This run uses the IHP SG13G2 PDK with a modified .lib file. The gates' delay, capacitance and power values were changed, so the results differ from those of the original IHP SG13G2. The other PDK files (.lef, .gds, wire RC) are unchanged.

`config.mk`:
```
export PLATFORM = ihp-sg13g2
export DESIGN_NAME = trigger_unit_mc
export DESIGN_NICKNAME = d
export VERILOG_FILES = /design/src/rtl/trigger_unit_pkg.sv /design/src/rtl/cdc_simple.sv /design/src/rtl/trigger_unit_mc.sv
export SDC_FILE = /design/constraint.sdc
export NUM_CORES = 1
export LEC_CHECK = 0
export BUFFER_PORTS_ARGS = -buffer_cell sg13g2_buf_2
export CAP_MARGIN = 20
export CORE_MARGIN = 17
export CORE_UTILIZATION = 30
export DETAILED_ROUTE_END_ITERATION = 12
export LIB_FILES = /design/modified/sg13g2_stdcell_typ_1p20V_25C.lib
export MAX_ROUTING_LAYER = Metal4
export PLACE_DENSITY_LB_ADDON = 0.12
export SYNTH_ARGS = -nofsm -noshare
export SYNTH_HDL_FRONTEND = slang
export SYNTH_SLANG_ARGS = --single-unit
```
`constraint.sdc`:
```
create_clock -name adc_clk -period 3 [get_ports adc_clk]
set_clock_uncertainty 0.2 [all_clocks]
set_input_delay 0.15 -clock adc_clk [delete_from_list [all_inputs] [get_ports adc_clk]]
set_output_delay 0.15 -clock adc_clk [all_outputs]
set_load 0.03 [all_outputs]
```
`src/rtl/trigger_unit_pkg.sv`:
```
// Shared state encoding and default widths for the multi-channel trigger unit.
package trigger_unit_pkg;

  localparam int NUM_TRIG_MAX = 8;
  localparam int DEF_NUM_TRIG = 4;
  localparam int DEF_OFFSET_W = 32;
  localparam int DEF_SEG_W    = 16;
  localparam int DEF_LEN_W    = 32;

  typedef enum logic [2:0] {
    ST_IDLE,
    ST_ARMED_PEND,
    ST_WAIT_INACT,
    ST_ARMED,
    ST_DELAY,
    ST_REARM,
    ST_DONE_WAIT
  } state_t;

endpackage

```
`src/rtl/cdc_simple.sv`:
```
// Two-flop synchroniser for a single asynchronous level into the local clock domain.
module cdc_simple (
  input  logic clk,
  input  logic rst_n,
  input  logic d,
  output logic q
);

  logic meta;

  always_ff @(posedge clk or negedge rst_n) begin
    if (!rst_n) begin
      meta <= 1'b0;
      q    <= 1'b0;
    end else begin
      meta <= d;
      q    <= meta;
    end
  end

endmodule

```
`src/rtl/trigger_unit_mc.sv`:
```
// Multi-channel, multi-segment trigger unit: channel combine, offset delay, one capture_go_o per segment.
// Optional post-capture holdoff is built when TRIGGER_UNIT_HOLDOFF_EN is defined (adds port holdoff_i).
module trigger_unit_mc
  import trigger_unit_pkg::*;
#(
  parameter int NUM_TRIG = DEF_NUM_TRIG,
  parameter int OFFSET_W = DEF_OFFSET_W,
  parameter int SEG_W    = DEF_SEG_W,
  parameter int LEN_W    = DEF_LEN_W
) (
  input  logic                adc_clk,
  input  logic                reset_n,
  input  logic [NUM_TRIG-1:0] trigger_i,
  input  logic [NUM_TRIG-1:0] trig_enable_i,
  input  logic [NUM_TRIG-1:0] trig_level_i,
  input  logic                trig_and_i,
  input  logic                trigger_wait_i,
  input  logic                trigger_now_i,
  input  logic                arm_i,
  input  logic                armed_and_ready_i,
  input  logic [OFFSET_W-1:0] trigger_offset_i,
  input  logic [SEG_W-1:0]    num_segments_i,
  input  logic                capture_done_i,
`ifdef TRIGGER_UNIT_HOLDOFF_EN
  input  logic [15:0]         holdoff_i,
`endif
  output logic                arm_o,
  output logic                capture_active_o,
  output logic                capture_go_o,
  output logic [SEG_W-1:0]    segment_count_o,
  output logic [NUM_TRIG-1:0] trig_source_o,
  output logic [LEN_W-1:0]    trigger_length_o,
  output state_t              dbg_state
);

  // Handshake: armed_and_ready_i is a level sampled only while arming; capture_done_i is a level
  // that ends the run from any non-idle state; capture_go_o is a one-cycle strobe, no back-pressure.

  state_t              state, state_nxt;
  logic [NUM_TRIG-1:0] chan_hit;
  logic                match_raw, match, hold_busy;
  logic                now_sync, now_d, now_rise, arm_d, arm_rise;
  logic [OFFSET_W-1:0] cnt;
  logic                rearm_seen;
  logic [SEG_W-1:0]    segs_eff;
  logic                last_seg;
  logic                clear_run, start_delay, first_trig, fire, cnt_inc, rearm_set;

  assign chan_hit  = trig_enable_i & ~(trigger_i ^ trig_level_i);
  assign match_raw = trig_and_i ? ((trig_enable_i != '0) && ((chan_hit | ~trig_enable_i) == '1))
                                : (chan_hit != '0);
  assign match     = match_raw & ~hold_busy;

  cdc_simple u_now_sync (
    .clk  (adc_clk),
    .rst_n(reset_n),
    .d    (trigger_now_i),
    .q    (now_sync)
  );

  assign now_rise = now_sync & ~now_d;
  assign arm_rise = arm_i & ~arm_d;
  assign segs_eff = (num_segments_i == '0) ? SEG_W'(1) : num_segments_i;
  assign last_seg = ({1'b0, segment_count_o} + (SEG_W+1)'(1)) >= {1'b0, segs_eff};

`ifdef TRIGGER_UNIT_HOLDOFF_EN
  logic [15:0] hold_cnt;

  always_ff @(posedge adc_clk or negedge reset_n) begin
    if (!reset_n)               hold_cnt <= '0;
    else if (clear_run)         hold_cnt <= '0;
    else if (fire)              hold_cnt <= holdoff_i;
    else if (hold_cnt != '0)    hold_cnt <= hold_cnt - 16'd1;
  end

  assign hold_busy = (hold_cnt != '0);
`else
  assign hold_busy = 1'b0;
`endif

  always_ff @(posedge adc_clk or negedge reset_n) begin
    if (!reset_n) state <= ST_IDLE;
    else          state <= state_nxt;
  end

  always_comb begin
    state_nxt   = state;
    clear_run   = 1'b0;
    start_delay = 1'b0;
    first_trig  = 1'b0;
    fire        = 1'b0;
    cnt_inc     = 1'b0;
    rearm_set   = 1'b0;
    case (state)
      ST_IDLE: if (arm_rise) begin
        clear_run = 1'b1;
        state_nxt = trigger_wait_i ? ST_WAIT_INACT : ST_ARMED_PEND;
      end
      ST_ARMED_PEND: if (armed_and_ready_i) state_nxt = ST_ARMED;
      ST_WAIT_INACT: if (armed_and_ready_i && !match) state_nxt = ST_ARMED;
      ST_ARMED: if (match || now_rise) begin
        state_nxt   = ST_DELAY;
        start_delay = 1'b1;
        first_trig  = 1'b1;
      end
      ST_DELAY: if (cnt == trigger_offset_i) begin
        fire      = 1'b1;
        state_nxt = last_seg ? ST_DONE_WAIT : ST_REARM;
      end else begin
        cnt_inc = 1'b1;
      end
      // A new segment needs the combined match to go inactive and then active again.
      ST_REARM: if (rearm_seen && match) begin
        state_nxt   = ST_DELAY;
        start_delay = 1'b1;
      end else if (!match && !hold_busy) begin
        rearm_set = 1'b1;
      end
      ST_DONE_WAIT: state_nxt = ST_DONE_WAIT;
      default: state_nxt = ST_IDLE;
    endcase
    // Abort wins over everything, including a go due on the same edge.
    if (state != ST_IDLE && (capture_done_i || !arm_i)) begin
      state_nxt   = ST_IDLE;
      start_delay = 1'b0;
      first_trig  = 1'b0;
      fire        = 1'b0;
      cnt_inc     = 1'b0;
      rearm_set   = 1'b0;
    end
  end

  always_ff @(posedge adc_clk or negedge reset_n) begin
    if (!reset_n) begin
      now_d            <= 1'b0;
      arm_d            <= 1'b0;
      cnt              <= '0;
      rearm_seen       <= 1'b0;
      capture_go_o     <= 1'b0;
      segment_count_o  <= '0;
      trig_source_o    <= '0;
      trigger_length_o <= '0;
    end else begin
      now_d        <= now_sync;
      arm_d        <= arm_i;
      capture_go_o <= fire;
      if (start_delay)  cnt <= '0;
      else if (cnt_inc) cnt <= cnt + OFFSET_W'(1);
      if (start_delay || fire) rearm_seen <= 1'b0;
      else if (rearm_set)      rearm_seen <= 1'b1;
      if (clear_run)                                   segment_count_o <= '0;
      else if (fire && segment_count_o != '1)          segment_count_o <= segment_count_o + SEG_W'(1);
      if (clear_run)       trig_source_o <= '0;
      else if (first_trig) trig_source_o <= chan_hit;
      if (clear_run) trigger_length_o <= '0;
      else if (state != ST_IDLE && match_raw && trigger_length_o != '1)
        trigger_length_o <= trigger_length_o + LEN_W'(1);
    end
  end

  assign arm_o            = (state == ST_WAIT_INACT) || (state == ST_ARMED);
  assign capture_active_o = (state == ST_DELAY) || (state == ST_REARM) || (state == ST_DONE_WAIT);
  assign dbg_state        = state;

endmodule
```
`ihp-sg13g2_excerpts/config.mk`:
```
# Excerpt of ihp-sg13g2/config.mk
# The design's config.mk overrides what is set with ?=.
export DONT_USE_CELLS += \
sg13g2_lgcp_1 \
sg13g2_sighold \
sg13g2_slgcp_1 \
sg13g2_dfrbp_2
export IO_PLACER_V ?= Metal2
export IO_PLACER_H ?= Metal3
export CORE_MARGIN ?= 17.5
export PLACE_DENSITY ?= 0.65
export MIN_ROUTING_LAYER    ?= Metal2
export MAX_ROUTING_LAYER    ?= Metal5
```
`ihp-sg13g2_excerpts/tech.lef`:
```
# Excerpt of ihp-sg13g2/lef/sg13g2_tech.lef
LAYER Metal2
  TYPE ROUTING ;
  DIRECTION VERTICAL ;
  PITCH 0.48 ;
  WIDTH 0.20 ;
END Metal2
LAYER Metal3
  TYPE ROUTING ;
  DIRECTION HORIZONTAL ;
  PITCH 0.42 ;
  WIDTH 0.20 ;
END Metal3
LAYER Metal4
  TYPE ROUTING ;
  DIRECTION VERTICAL ;
  PITCH 0.48 ;
  WIDTH 0.20 ;
END Metal4
LAYER Metal5
  TYPE ROUTING ;
  DIRECTION HORIZONTAL ;
  PITCH 0.42 ;
  WIDTH 0.20 ;
END Metal5
# Excerpt of ihp-sg13g2/lef/sg13g2_stdcell.lef
SITE CoreSite
  CLASS CORE ;
  SIZE 0.48 BY 3.78 ;
END CoreSite
```
`ihp-sg13g2_excerpts/setRC.tcl`:
```
# Excerpt of ihp-sg13g2/setRC.tcl
# kohm/um and pF/um, for estimates until the routed wires are extracted.
set_layer_rc -layer Metal2 -resistance 2.53519E-03 -capacitance 1.69121E-04
set_layer_rc -layer Metal3 -resistance 1.54329E-03 -capacitance 1.82832E-04
set_layer_rc -layer Metal4 -resistance 6.31424E-04 -capacitance 1.66454E-04
set_layer_rc -layer Metal5 -resistance 6.84051E-04 -capacitance 8.57431E-05
set_wire_rc -signal -resistance 2.07259E-03 -capacitance 1.73072E-04
set_wire_rc -clock -resistance 2.48603E-03 -capacitance 1.44812E-04
```
`ihp-sg13g2_excerpts/modified/cells.lib`:
```
/* modified .lib (not the original values) */
/* An excerpt, not the whole library; the values are the modified ones that the flow read. It holds,
   for a selection of cell families, the type with the most total area after synthesis of run 1.
   Some cells of the worst setup path after layout of run 1 are included. Some of that path's arcs
   have their delay table, with only the index points near the path's slews and loads. Where several
   tables fit an arc's edges, the slowest sets its delay; tables that set no delay on this path are
   left out. Further tables are examples, with their first few index points only. Other cells,
   attributes and tables are omitted. */
/* /design/modified/sg13g2_stdcell_typ_1p20V_25C.lib (modified) */
library (sg13g2_stdcell_typ_1p20V_25C) {
  delay_model : table_lookup;
  capacitive_load_unit (1,pf);
  leakage_power_unit : "1pW";
  time_unit : "1ns";
  voltage_unit : "1V";
  nom_voltage : 1.2;
  power_lut_template (POWER_7x7ds1) {
    variable_1 : input_transition_time;
    variable_2 : total_output_net_capacitance;
  }
  lu_table_template (TIMING_DELAY_7x7ds1) {
    variable_1 : input_net_transition;
    variable_2 : total_output_net_capacitance;
  }
  power_lut_template (passive_POWER_7x1ds1) {
    variable_1 : input_transition_time;
  }
  cell (sg13g2_a21oi_1) {
    area : 9.072;
    cell_leakage_power : 97.3055;
    pin (Y) {
      direction : "output";
      function : "!((A1*A2)+B1)";
    }
    pin (A1) {
      direction : "input";
      capacitance : 0.00340573;
      rise_capacitance : 0.00337409;
      fall_capacitance : 0.00343737;
    }
    pin (A2) {
      direction : "input";
      capacitance : 0.00344592;
      rise_capacitance : 0.00349828;
      fall_capacitance : 0.00339357;
    }
    pin (B1) {
      direction : "input";
      capacitance : 0.00325247;
      rise_capacitance : 0.00333214;
      fall_capacitance : 0.0031728;
    }
  }
  cell (sg13g2_a22oi_1) {
    area : 10.8486;
    pin (Y) {
      direction : "output";
      function : "!((A1*A2)+(B1*B2))";
      timing () {
        related_pin : "A2";
        timing_sense : negative_unate;
        timing_type : combinational;
        when : "(A1 * B1)";
        cell_rise (TIMING_DELAY_7x7ds1) {
          index_1 ("0.0966, 0.174");
          index_2 ("0.001, 0.0234, 0.039");
          values ( \
            "0.125269, 0.309553, 0.432887", \
            "0.151037, 0.348402, 0.472651" \
          );
        }
      }
    }
    pin (A1) {
      direction : "input";
      capacitance : 0.00350708;
      rise_capacitance : 0.00348104;
      fall_capacitance : 0.00353311;
    }
    pin (A2) {
      direction : "input";
      capacitance : 0.00349813;
      rise_capacitance : 0.00355618;
      fall_capacitance : 0.00344009;
    }
    pin (B1) {
      direction : "input";
      capacitance : 0.00343279;
      rise_capacitance : 0.00358781;
      fall_capacitance : 0.00327779;
    }
    pin (B2) {
      direction : "input";
      capacitance : 0.00340739;
      rise_capacitance : 0.00347903;
      fall_capacitance : 0.00333576;
    }
  }
  cell (sg13g2_and4_1) {
    area : 14.5152;
    cell_leakage_power : 92.6645;
    pin (X) {
      direction : "output";
      function : "(A*B*C*D)";
      timing () {
        related_pin : "A";
        timing_sense : positive_unate;
        timing_type : combinational;
        cell_rise (TIMING_DELAY_7x7ds1) {
          index_1 ("0.174, 0.3294");
          index_2 ("0.001, 0.0234, 0.039, 0.0648");
          values ( \
            "0.2139, 0.321177, 0.37933, 0.471743", \
            "0.261, 0.370835, 0.429282, 0.521941" \
          );
        }
      }
    }
    pin (A) {
      direction : "input";
      capacitance : 0.00232237;
      rise_capacitance : 0.00230927;
      fall_capacitance : 0.00233548;
    }
    pin (B) {
      direction : "input";
      capacitance : 0.00244587;
      rise_capacitance : 0.00247965;
      fall_capacitance : 0.00241208;
    }
    pin (C) {
      direction : "input";
      capacitance : 0.00244137;
      rise_capacitance : 0.00248427;
      fall_capacitance : 0.00239846;
    }
    pin (D) {
      direction : "input";
      capacitance : 0.00244917;
      rise_capacitance : 0.00250132;
      fall_capacitance : 0.002397;
    }
  }
  cell (sg13g2_buf_1) {
    area : 7.2576;
    cell_leakage_power : 59.5712;
    pin (X) {
      direction : "output";
      function : "A";
      timing () {
        related_pin : "A";
        timing_sense : positive_unate;
        timing_type : combinational;
        cell_rise (TIMING_DELAY_7x7ds1) {
          index_1 ("0.0966, 0.174");
          index_2 ("0.0234, 0.039");
          values ( \
            "0.205935, 0.266167", \
            "0.235675, 0.295793" \
          );
        }
      }
    }
    pin (A) {
      direction : "input";
      capacitance : 0.002535;
      rise_capacitance : 0.00256786;
      fall_capacitance : 0.00250214;
    }
  }
  cell (sg13g2_dfrbpq_1) {
    area : 48.9888;
    cell_leakage_power : 541.147;
    pin (Q) {
      direction : "output";
      function : "IQ";
      timing () {
        related_pin : "CLK";
        timing_sense : non_unate;
        timing_type : rising_edge;
        cell_rise (TIMING_DELAY_7x7ds1) {
          index_1 ("0.0186, 0.0966, 0.174");
          index_2 ("0.001, 0.0234");
          values ( \
            "0.203206, 0.288023", \
            "0.252048, 0.337613", \
            "0.285418, 0.370825" \
          );
        }
      }
    }
    pin (CLK) {
      direction : "input";
      capacitance : 0.00299125;
      rise_capacitance : 0.0032069;
      fall_capacitance : 0.00273967;
      internal_power () {
        rise_power (passive_POWER_7x1ds1) {
          index_1 ("0.0186, 0.0966, 0.174");
          values ( \
            "0.0114887, 0.0110869, 0.0111144" \
          );
        }
      }
    }
    pin (D) {
      direction : "input";
      capacitance : 0.00153319;
      rise_capacitance : 0.00152229;
      fall_capacitance : 0.0015441;
    }
    pin (RESET_B) {
      direction : "input";
      capacitance : 0.00549359;
      rise_capacitance : 0.00550432;
      fall_capacitance : 0.00548465;
    }
    ff (IQ,IQN) {
      clear : "RESET_B'";
      clocked_on : "CLK";
      next_state : "D";
    }
  }
  cell (sg13g2_inv_1) {
    area : 5.4432;
    cell_leakage_power : 32.1316;
    pin (Y) {
      direction : "output";
      function : "!(A)";
      timing () {
        related_pin : "A";
        timing_sense : negative_unate;
        timing_type : combinational;
        cell_rise (TIMING_DELAY_7x7ds1) {
          index_1 ("0.0186, 0.0966, 0.174");
          index_2 ("0.001, 0.0234");
          values ( \
            "0.0281736, 0.116309", \
            "0.0545718, 0.174509", \
            "0.0677592, 0.220611" \
          );
        }
      }
    }
    pin (A) {
      direction : "input";
      capacitance : 0.00246601;
      rise_capacitance : 0.00251051;
      fall_capacitance : 0.00242151;
    }
  }
  cell (sg13g2_mux2_1) {
    area : 18.144;
    cell_leakage_power : 199.535;
    pin (X) {
      direction : "output";
      function : "(!S*A0)+(S*A1)";
      timing () {
        related_pin : "A0";
        timing_sense : positive_unate;
        timing_type : combinational;
        cell_rise (TIMING_DELAY_7x7ds1) {
          index_1 ("0.0186, 0.0966");
          index_2 ("0.001, 0.0234, 0.039");
          values ( \
            "0.0909821, 0.172309, 0.223429", \
            "0.13188, 0.213591, 0.264821" \
          );
        }
      }
    }
    pin (A0) {
      direction : "input";
      capacitance : 0.00316983;
      rise_capacitance : 0.00321823;
      fall_capacitance : 0.00312141;
    }
    pin (A1) {
      direction : "input";
      capacitance : 0.00328846;
      rise_capacitance : 0.00333667;
      fall_capacitance : 0.00324024;
    }
    pin (S) {
      direction : "input";
      capacitance : 0.00575735;
      rise_capacitance : 0.00581011;
      fall_capacitance : 0.00570459;
    }
  }
  cell (sg13g2_nand2_1) {
    area : 7.2576;
    cell_leakage_power : 71.4961;
    pin (Y) {
      direction : "output";
      function : "!(A*B)";
    }
    pin (A) {
      direction : "input";
      capacitance : 0.00271277;
      rise_capacitance : 0.00275198;
      fall_capacitance : 0.00267357;
    }
    pin (B) {
      direction : "input";
      capacitance : 0.00279943;
      rise_capacitance : 0.00291027;
      fall_capacitance : 0.00268859;
    }
  }
  cell (sg13g2_nand4_1) {
    area : 10.8864;
    pin (Y) {
      direction : "output";
      function : "!(A*B*C*D)";
      timing () {
        related_pin : "C";
        timing_sense : negative_unate;
        timing_type : combinational;
        cell_fall (TIMING_DELAY_7x7ds1) {
          index_1 ("0.0186, 0.0966, 0.174");
          index_2 ("0.001, 0.0234");
          values ( \
            "0.0641437, 0.208262", \
            "0.0849204, 0.232553", \
            "0.099438, 0.253668" \
          );
        }
      }
    }
    pin (A) {
      direction : "input";
      capacitance : 0.00269877;
      rise_capacitance : 0.00272832;
      fall_capacitance : 0.00266921;
    }
    pin (B) {
      direction : "input";
      capacitance : 0.00282972;
      rise_capacitance : 0.00292056;
      fall_capacitance : 0.00273887;
    }
    pin (C) {
      direction : "input";
      capacitance : 0.00284733;
      rise_capacitance : 0.00295011;
      fall_capacitance : 0.00274454;
    }
    pin (D) {
      direction : "input";
      capacitance : 0.00281938;
      rise_capacitance : 0.00293399;
      fall_capacitance : 0.00270477;
    }
  }
  cell (sg13g2_nor2_1) {
    area : 7.2576;
    cell_leakage_power : 83.7527;
    pin (Y) {
      direction : "output";
      function : "!(A+B)";
      timing () {
        related_pin : "A";
        timing_sense : negative_unate;
        timing_type : combinational;
        cell_rise (TIMING_DELAY_7x7ds1) {
          index_1 ("0.0186, 0.0966");
          index_2 ("0.001, 0.0234");
          values ( \
            "0.0465622, 0.191938", \
            "0.0728278, 0.226484" \
          );
        }
      }
    }
    pin (A) {
      direction : "input";
      capacitance : 0.00264539;
      rise_capacitance : 0.0026206;
      fall_capacitance : 0.00267019;
    }
    pin (B) {
      direction : "input";
      capacitance : 0.00253958;
      rise_capacitance : 0.00260371;
      fall_capacitance : 0.00247545;
    }
  }
  cell (sg13g2_o21ai_1) {
    area : 9.072;
    cell_leakage_power : 81.0496;
    pin (Y) {
      direction : "output";
      function : "!((A1+A2)*B1)";
      timing () {
        related_pin : "A1";
        timing_sense : negative_unate;
        timing_type : combinational;
        cell_rise (TIMING_DELAY_7x7ds1) {
          index_1 ("0.0186, 0.0966");
          index_2 ("0.001, 0.0234");
          values ( \
            "0.0715204, 0.239281", \
            "0.102023, 0.273954" \
          );
        }
      }
      internal_power () {
        related_pin : "B1";
        rise_power (POWER_7x7ds1) {
          index_1 ("0.0186, 0.0966, 0.174");
          index_2 ("0.001, 0.0234");
          values ( \
            "0.00267552, 0.00348686", \
            "0.00243322, 0.00311398", \
            "0.00266747, 0.00288545" \
          );
        }
      }
    }
    pin (A1) {
      direction : "input";
      capacitance : 0.00387728;
      rise_capacitance : 0.00398381;
      fall_capacitance : 0.00377076;
    }
    pin (A2) {
      direction : "input";
      capacitance : 0.00384169;
      rise_capacitance : 0.00405667;
      fall_capacitance : 0.00362671;
    }
    pin (B1) {
      direction : "input";
      capacitance : 0.00369107;
      rise_capacitance : 0.00379456;
      fall_capacitance : 0.00358759;
    }
  }
  cell (sg13g2_or2_1) {
    area : 9.072;
    cell_leakage_power : 88.4691;
    pin (X) {
      direction : "output";
      function : "(A+B)";
      timing () {
        related_pin : "A";
        timing_sense : positive_unate;
        timing_type : combinational;
        cell_rise (TIMING_DELAY_7x7ds1) {
          index_1 ("0.0186, 0.0966, 0.174");
          index_2 ("0.001, 0.0234, 0.039");
          values ( \
            "0.071022, 0.15415, 0.208875", \
            "0.117848, 0.201635, 0.256428", \
            "0.148046, 0.232929, 0.287669" \
          );
        }
      }
    }
    pin (A) {
      direction : "input";
      capacitance : 0.00246875;
      rise_capacitance : 0.0024593;
      fall_capacitance : 0.00247819;
    }
    pin (B) {
      direction : "input";
      capacitance : 0.00229712;
      rise_capacitance : 0.00234896;
      fall_capacitance : 0.00224527;
    }
  }
  cell (sg13g2_xnor2_1) {
    area : 14.5152;
    cell_leakage_power : 118.808;
    pin (Y) {
      direction : "output";
      function : "!(A^B)";
      timing () {
        related_pin : "A";
        timing_sense : non_unate;
        timing_type : combinational;
        cell_rise (TIMING_DELAY_7x7ds1) {
          index_1 ("0.0186, 0.0966, 0.174");
          index_2 ("0.001, 0.0234");
          values ( \
            "0.0527642, 0.180823", \
            "0.0794797, 0.212026", \
            "0.0960758, 0.238976" \
          );
        }
      }
      internal_power () {
        related_pin : "B";
        rise_power (POWER_7x7ds1) {
          index_1 ("0.0186, 0.0966");
          index_2 ("0.001, 0.0234, 0.039");
          values ( \
            "0.0126479, 0.0125953, 0.0123084", \
            "0.0121118, 0.0123624, 0.0123015" \
          );
        }
      }
    }
    pin (A) {
      direction : "input";
      capacitance : 0.00494718;
      rise_capacitance : 0.00497638;
      fall_capacitance : 0.00491797;
    }
    pin (B) {
      direction : "input";
      capacitance : 0.00447771;
      rise_capacitance : 0.00449646;
      fall_capacitance : 0.00445897;
    }
  }
}
```
Results with the modified .lib:
# == The excerpt's cells in the synthesized netlist of run 1 ==
# synth_cell_usage
cell,n,area_um2
dfrbpq_1,93,4556.0
xnor2_1,58,841.9
o21ai_1,70,635.0
nor2_1,74,537.1
nand2_1,53,384.7
a21oi_1,37,335.7
nand4_1,28,304.8
and4_1,13,188.7
buf_1,25,181.4
inv_1,29,157.9
or2_1,9,81.6
a22oi_1,7,75.9
mux2_1,3,54.4
other types (24),227,2578.3
all cells,726,10913.4

# == Worst setup path after layout of run 1, arc by arc ==
# Extracted parasitics: loads include the wires, and delays are computed at the effective capacitance, not at the whole load.
# layout_path_start
path_type,register to register
launch_clk_at_ns,0.4436
# layout_arcs
cell,arc,edges,input_wire_delay_ns,input_transition_ns,fanout,output_load_pF,arc_delay_ns,t_out_ns
dfrbpq_1,CLK -> Q,rise -> rise,0.0000,0.0451,4,0.0190,0.2879,0.7316
buf_1,A -> X,rise -> rise,0.0002,0.1100,8,0.0311,0.2407,0.9725
and4_1,A -> X,rise -> rise,0.0004,0.1834,6,0.0265,0.3354,1.3083
nand4_1,C -> Y,rise -> fall,0.0005,0.1606,1,0.0054,0.1273,1.4361
a22oi_1,A2 -> Y,fall -> rise,0.0000,0.0980,2,0.0070,0.1751,1.6113
nand3_1,C -> Y,rise -> fall,0.0001,0.1369,1,0.0069,0.1054,1.7167
a21oi_1,B1 -> Y,fall -> rise,0.0001,0.0703,1,0.0048,0.1177,1.8345
a221oi_1,B2 -> Y,rise -> fall,0.0000,0.0993,1,0.0041,0.1301,1.9646
buf_2,A -> X,fall -> fall,0.0000,0.1076,3,0.0221,0.1788,2.1434
o21ai_1,A1 -> Y,fall -> rise,0.0007,0.0657,2,0.0086,0.1474,2.2916
a21oi_1,A1 -> Y,rise -> fall,0.0001,0.1281,1,0.0043,0.1275,2.4192
o21ai_1,A2 -> Y,fall -> rise,0.0000,0.0858,2,0.0090,0.1520,2.5712
a21o_1,A1 -> X,rise -> rise,0.0001,0.1349,1,0.0029,0.1852,2.7564
# layout_path_end
t_arrival_ns,2.7565
required_time_ns,3.0945
setup_slack_ns,0.3380

Results with the modified .lib:
==> impl_metrics.json, run 1 <==
{
  "num_tap_cells": 0,
  "overflow": 0,
  "core.rowCount": 49,
  "fmax_ghz": 0.376,
  "ys.flop_type": "dfrbpq_1",
  "critPathBufInv": 2,
  "synth_xor_area_frac": 0.118,
  "hold_slack_ns": 0.0295,
  "htree_levels": 4,
  "synthesis.area_um2": 10900,
  "synth_most_common_cell": "dfrbpq_1",
  "clockBufferDepth": 2,
  "drv_fanout": 1,
  "die_w_um": 225,
  "cp_num_cells": 12,
  "max_slew_margin": 0.830,
  "place.gp.congestion": 0.700,
  "yosysTopAreaCell": "dfrbpq_1",
  "worst-setup-path-type": "reg2reg",
  "area_growth_pct": 19.7,
  "p_per_area_nw_per_um2": 325,
  "status": "finished with violations",
  "ant_nets": 0,
  "crit_path_max_incr_delay_ns": 0.34,
  "clk_pin_slew_ns": 0.05,
  "dp_slack_ns": 0.213,
  "p_leak_nw": 1400,
  "initial_utilization": 0.310,
  "synth.distinct_cells": 37,
  "rr_endpoint": "dbg_state[0]",
  "crit_end": "dbg_state[0]",
  "diodes": 0,
  "finalSetupTns_ns": 0,
  "first_pass_iters": 4,
  "via_per_inst": 6.14,
  "cap_violations": 0,
  "first_global_vias": 5863,
  "yosys_warnings": 1,
  "yosys_register_bits": 93,
  "rsz0062_at_grt": "no",
  "clock-sinks": 93,
  "pin_count": 126,
  "reg2reg_slack_ns": 0.34,
  "hpwl_um": 20000,
  "synth.area.mux_share": 0.00499,
  "synth_nets": 794,
  "power_w": 0.00424,
  "path_cells": "buf_1 > and4_1 > nand4_1 > a22oi_1 > nand3_1 > a21oi_1 > a221oi_1 > buf_2 > o21ai_1 > a21oi_1 > o21ai_1 > a21o_1",
  "violations": "fanout limit",
  "startpoint": "segment_count_o[1]",
  "cp_max_fo": 8,
  "finalCriticalPeriod_ns": 2.66,
  "ys_seq_area_frac": 0.417,
  "port_buffers": 125,
  "reg2reg_from": "segment_count_o[1]",
  "reg2reg_depth": 12,
  "synthSimpleGateAreaFrac": 0.273,
  "end_kind": "flop",
  "synthTopCellsByCount": "93 x dfrbpq_1, 74 x nor2_1, 70 x o21ai_1, 58 x xnor2_1, 53 x nand2_1",
  "hold_violations": 0,
  "num_vias": 5537,
  "dieArea_um2": 50500,
  "cts_buffers": 17,
  "syn_area_per_cell_um2": 15.0,
  "drtIter0Drc": 251,
  "worst_slack_ns": 0.338,
  "crit_path_top_delay_cell": "and4_1",
  "insertion_delay_ns": 0.46,
  "finalNetCount": 969,
  "cts_tree": "built",
  "peakVddDrop_mv": 6.48,
  "track_usage": 0.0918,
  "drt-total-wl_um": 25000,
  "fill_cells": 2299,
  "netlist_instances": 726,
  "cp_top_family": "compound AO/OA/AOI/OAI gates",
  "period_share": 0.887,
  "layout-drive-gt1-share": 0.185,
  "wire_per_inst_um": 27.7,
  "fp.coreArea_um2": 35200,
  "grt_antenna_before_repair": 0,
  "worst_pin_slew_ns": 0.427,
  "yosysTopAreaCellShare": 0.417,
  "grt_pass1_wl_um": 39200,
  "finalMaxSlewViolations": 0,
  "grt_max_degree": 17,
  "cp.arrival_ns": 2.76,
  "cp.required_ns": 3.09,
  "worstHoldPathType": "in2reg",
  "instances_no_fill": 902,
  "yosys-top-cells-area": "dfrbpq_1 42%, xnor2_1 7.7%, o21ai_1 5.8%, nor2_1 4.9%, xor2_1 4.1%",
  "fp.dieH_um": 225,
  "dpl.cell_count": 868,
  "synth_compound_area_frac": 0.130,
  "drc": 0,
  "cp-start-kind": "flop",
  "setup_violations": 0,
  "cts_root_buf": "buf_8",
  "synth_comb_area_leader": "simple AND/OR/NAND/NOR gates"
}
==> stage by stage <==
step	util	cell area (um2)
4_1_cts	0.370	13000
2_1_floorplan	-	10900
5_1_grt	0.371	13100
3_5_place_dp	0.343	12100
3_3_place_gp	0.343	12100
6_report	0.371	13100
==> flip-flops by register name (all words and copies together), names as in the netlist <==
| name | count |
|---|---|
| arm_d | 1 |
| capture_go_o | 1 |
| cnt | 32 |
| dbg_state | 3 |
| now_d | 1 |
| rearm_seen | 1 |
| segment_count_o | 16 |
| trig_source_o | 4 |
| trigger_length_o | 32 |
| u_now_sync.meta | 1 |
| u_now_sync.q | 1 |
==> how the worst min path moves through the flow <==
stage	startpoint	endpoint	slack [ns]	cells past startpoint
floorplan	arm_i	arm_d	-0.008	0
global placement	u_now_sync.meta	u_now_sync.q	0.05	0
detailed placement	u_now_sync.meta	u_now_sync.q	0.05	0
CTS	trigger_offset_i[1]	cnt[1]	0.005	7
global route	trigger_offset_i[23]	cnt[1]	0.03	7
finish	trigger_offset_i[1]	cnt[1]	0.03	7
==> worst register-to-register path: cells and delay by family, from the launching register on <==
| family | cells | stage delay, ns |
|---|---|---|
| compound gates | 7 | 1.05 |
| flops | 1 | 0.29 |
| buf+inv | 2 | 0.42 |
| simple gates | 3 | 0.58 |
==> where the power goes <==
part	internal [W]	switching, W
registers	0.00185	0.0000585
logic	0.000313	0.000332
clock network	0.00126	0.000419
==> layer usage <==
metal | global-route usage | vias up | part of all wire | wire length, um
Metal5 | - | - | 0 | 0
Metal4 | 0.000865 | 0 | 0.018 | 444
Metal3 | 0.109 | 76 | 0.45 | 11400
Metal2 | 0.161 | 2554 | 0.53 | 13200
Metal1 | - | 2907 | - | -
==> layout by cell type (no fill, tap or decap), drive strengths merged, types with 7 or more instances in the layout <==
| master | instances |
|---|---|
| a21o | 19 |
| a21oi | 39 |
| a221oi | 7 |
| a22oi | 7 |
| and2 | 20 |
| and3 | 9 |
| and4 | 14 |
| buf | 209 |
| dfrbpq | 93 |
| dlygate4sd3 | 12 |
| inv | 31 |
| nand2 | 54 |
| nand2b | 24 |
| nand3 | 35 |
| nand4 | 28 |
| nor2 | 77 |
| nor2b | 14 |
| nor3 | 25 |
| nor4 | 9 |
| o21ai | 70 |
| or2 | 9 |
| xnor2 | 58 |
| xor2 | 31 |
==> cell type report <==
| cell class | count | area [um2] | share of cell area |
|---|---|---|---|
| clock buffer | 20 | 777 | 0.0595 |
| sequential | 93 | 4560 | 0.349 |
| inverter | 31 | 172 | 0.0132 |
| timing repair buffer | 201 | 1810 | 0.138 |
| multi-input combinational | 557 | 5750 | 0.440 |
==> logic make-up after synthesis <==
family	count (synthesis)
compound gates	142
simple gates	323
buf+inv	76
mux	3
xor+xnor	89
flops	93
==> what timing repair did <==
item / 4_1_cts / 5_1_grt
setup endpoints to repair: 0 / 2
hold endpoints to repair: 12 / 0
setup buffers: 0 / 2
resized for setup: 0 / 0
hold buffers: 12 / 0
No activity file was read; power rests on OpenSTA's default activity.
==> run 2: changes to the inputs <==
clock period = 2.4 ns   (was 3 ns; I/O delays follow)
Results with the modified .lib:
==> run 2 against run 1 <==
  * The flow finishes with violations (fanout limit, setup timing)
  * Cell area up 9.6%
  * Final cell count up 13%
  * Largest power group unchanged
  * Setup slack got worse by 0.51 ns
  * Clock-buffer cell count is the same
==> impl_metrics.json, run 2 (synthesis gave the netlist of run 1 again) <==
{
  "status": "finished with violations",
  "violations": "fanout limit, setup timing",
  "finalSetupTns_ns": -0.604,
  "track_usage": 0.0955,
  "cp-start-kind": "flop",
  "cp.required_ns": 2.50,
  "final_common_cell": "buf_2",
  "finalNetCount": 1079,
  "cts_root_buf": "buf_8",
  "p_per_area_nw_per_um2": 388,
  "fmax_ghz": 0.389,
  "reg2reg_from": "segment_count_o[3]",
  "num_vias": 5958,
  "max_slew_margin": 0.856,
  "fp.coreArea_um2": 35200,
  "critPathBufInv": 3,
  "grt_antenna_before_repair": 0,
  "hpwl_um": 20500,
  "path_cells": "nand4_1 > buf_8 > buf_1 > nor2_2 > o21ai_1 > a221oi_1 > nor2b_2 > a221oi_1 > buf_2 > o21ai_1 > a221oi_1 > o21ai_1 > a21o_1",
  "place.gp.congestion": 0.688,
  "final_cell_mix": "144 x buf_2, 140 x buf_1, 78 x dfrbpq_1, 70 x nor2_1, 70 x o21ai_1",
  "grt_busiest_layer": "Metal2",
  "ant_nets": 0,
  "die_w_um": 225,
  "power_w": 0.00556,
  "worst_slack_ns": -0.168,
  "wire_per_inst_um": 25.5,
  "gr-usage-metal3": 0.118,
  "top_regs": "cnt x32, trigger_length_o x32, segment_count_o x16",
  "via_per_inst": 5.82,
  "worst_pin_slew_ns": 0.361,
  "area_growth_pct": 31.2,
  "overflow": 0,
  "holdCritStartpoint": "num_segments_i[12]",
  "cp_top_family": "compound AO/OA/AOI/OAI gates",
  "cts_buffers": 17,
  "min_to": "dbg_state[1]",
  "grt_max_degree": 17,
  "worstHoldPathType": "in2reg",
  "num_tap_cells": 0,
  "period_share": 1.07,
  "core.rowCount": 49,
  "first_pass_iters": 4,
  "setup_violations": 18,
  "clockBufferDepth": 2,
  "clock-sinks": 93,
  "clk_pin_slew_ns": 0.05,
  "grt_pass1_wl_um": 41000,
  "cts_tree": "built",
  "finalCriticalPeriod_ns": 2.57,
  "insertion_delay_ns": 0.46,
  "cp.arrival_ns": 2.67,
  "diodes": 0,
  "dp_slack_ns": -0.123,
  "dieArea_um2": 50500,
  "drt-total-wl_um": 26100,
  "grt_use_metal4": 0.000865,
  "rr_endpoint": "dbg_state[0]",
  "crit_path_top_delay_cell": "dfrbpq_2",
  "initial_utilization": 0.310,
  "htree_levels": 4,
  "p_leak_nw": 1320,
  "peakVddDrop_mv": 6.78,
  "cp_max_fo": 6,
  "hold_violations": 0,
  "cap_violations": 0,
  "drv_fanout": 1,
  "end_kind": "flop",
  "pin_count": 126,
  "worst-setup-path-type": "reg2reg",
  "drc": 0,
  "hold_slack_ns": 0.0308,
  "finalMaxSlewViolations": 0,
  "drtIter0Drc": 240,
  "crit_path_max_incr_delay_ns": 0.26,
  "reg2reg_slack_ns": -0.17,
  "layout-drive-gt1-share": 0.234,
  "fp.dieH_um": 225,
  "min_path_cells": 6,
  "port_buffers": 125,
  "reg2reg_depth": 13,
  "first_global_vias": 6375,
  "rsz0062_at_grt": "yes",
  "dpl.cell_count": 941,
  "grt_util_metal2": 0.162,
  "instances_no_fill": 1023
}
-- run 2: cell types whose count changed in the layout (fill, tap and decap cells not counted), moves of 11 or more --
cell	change
buf_1	+79
buf_8	+12
inv_1	+11
dfrbpq_2	+15
buf_2	+14
dfrbpq_1	-15
-- run 2: area by class of cell --
type                    instances  area (um2)
clock inverters                11        59.9
multi-input cells             557        5860
clock buffers                  20         777
repair buffers                311        2860
fillers                      2291       20900
inverters                      31         172
flip-flops and latches         93        4580
-- run 2: timing repair --
item | 4_1_cts | 5_1_grt
endpoints found under the hold margin | 16 | 2
setup endpoints to repair | 36 | 60
resized for setup | 17 | 39
setup buffers | 26 | 16
hold buffers | 13 | 1
pin swaps | 21 | 34
-- run 2: how the worst max path moves through the flow --
| stage | cells after the start | slack (ns) | to | start |
|---|---|---|---|---|
| after CTS | 12 | -0.13 | dbg_state[0] | segment_count_o[2] |
| after detailed placement | 10 | -0.12 | dbg_state[0] | segment_count_o[4] |
| after global placement | 10 | -0.07 | trigger_length_o[28] | trigger_length_o[3] |
| after global routing | 12 | -0.37 | dbg_state[0] | segment_count_o[3] |
| final | 13 | -0.17 | dbg_state[0] | segment_count_o[3] |
| after floorplan | 12 | -0.05 | trigger_length_o[30] | trigger_length_o[3] |
-- run 2: routing by layer --
| layer | wire length [um] | up-vias |
|---|---|---|
| Metal1 | - | 3149 |
| Metal5 | 0 | - |
| Metal3 | 12300 | 78 |
| Metal2 | 13300 | 2731 |
| Metal4 | 487 | 0 |
-- run 2: worst reg2reg max path: cells and delay by family, from the launching register on --
family	cells	stage delay (ns)
simple gates	3	0.32
compound gates	7	1.15
buf+inv	3	0.49
flops	1	0.26
-- run 2: stage by stage --
step	area (um2)	util
after detailed placement	12700	0.360
after CTS	14000	0.398
after global routing	14300	0.407
after global placement	12700	0.360
final	14300	0.407
after floorplan	11000	-
-- run 2: where the power goes --
group          switching, W  internal [W]
sequential        0.0000511       0.00233
clock              0.000546       0.00159
combinational      0.000476      0.000563
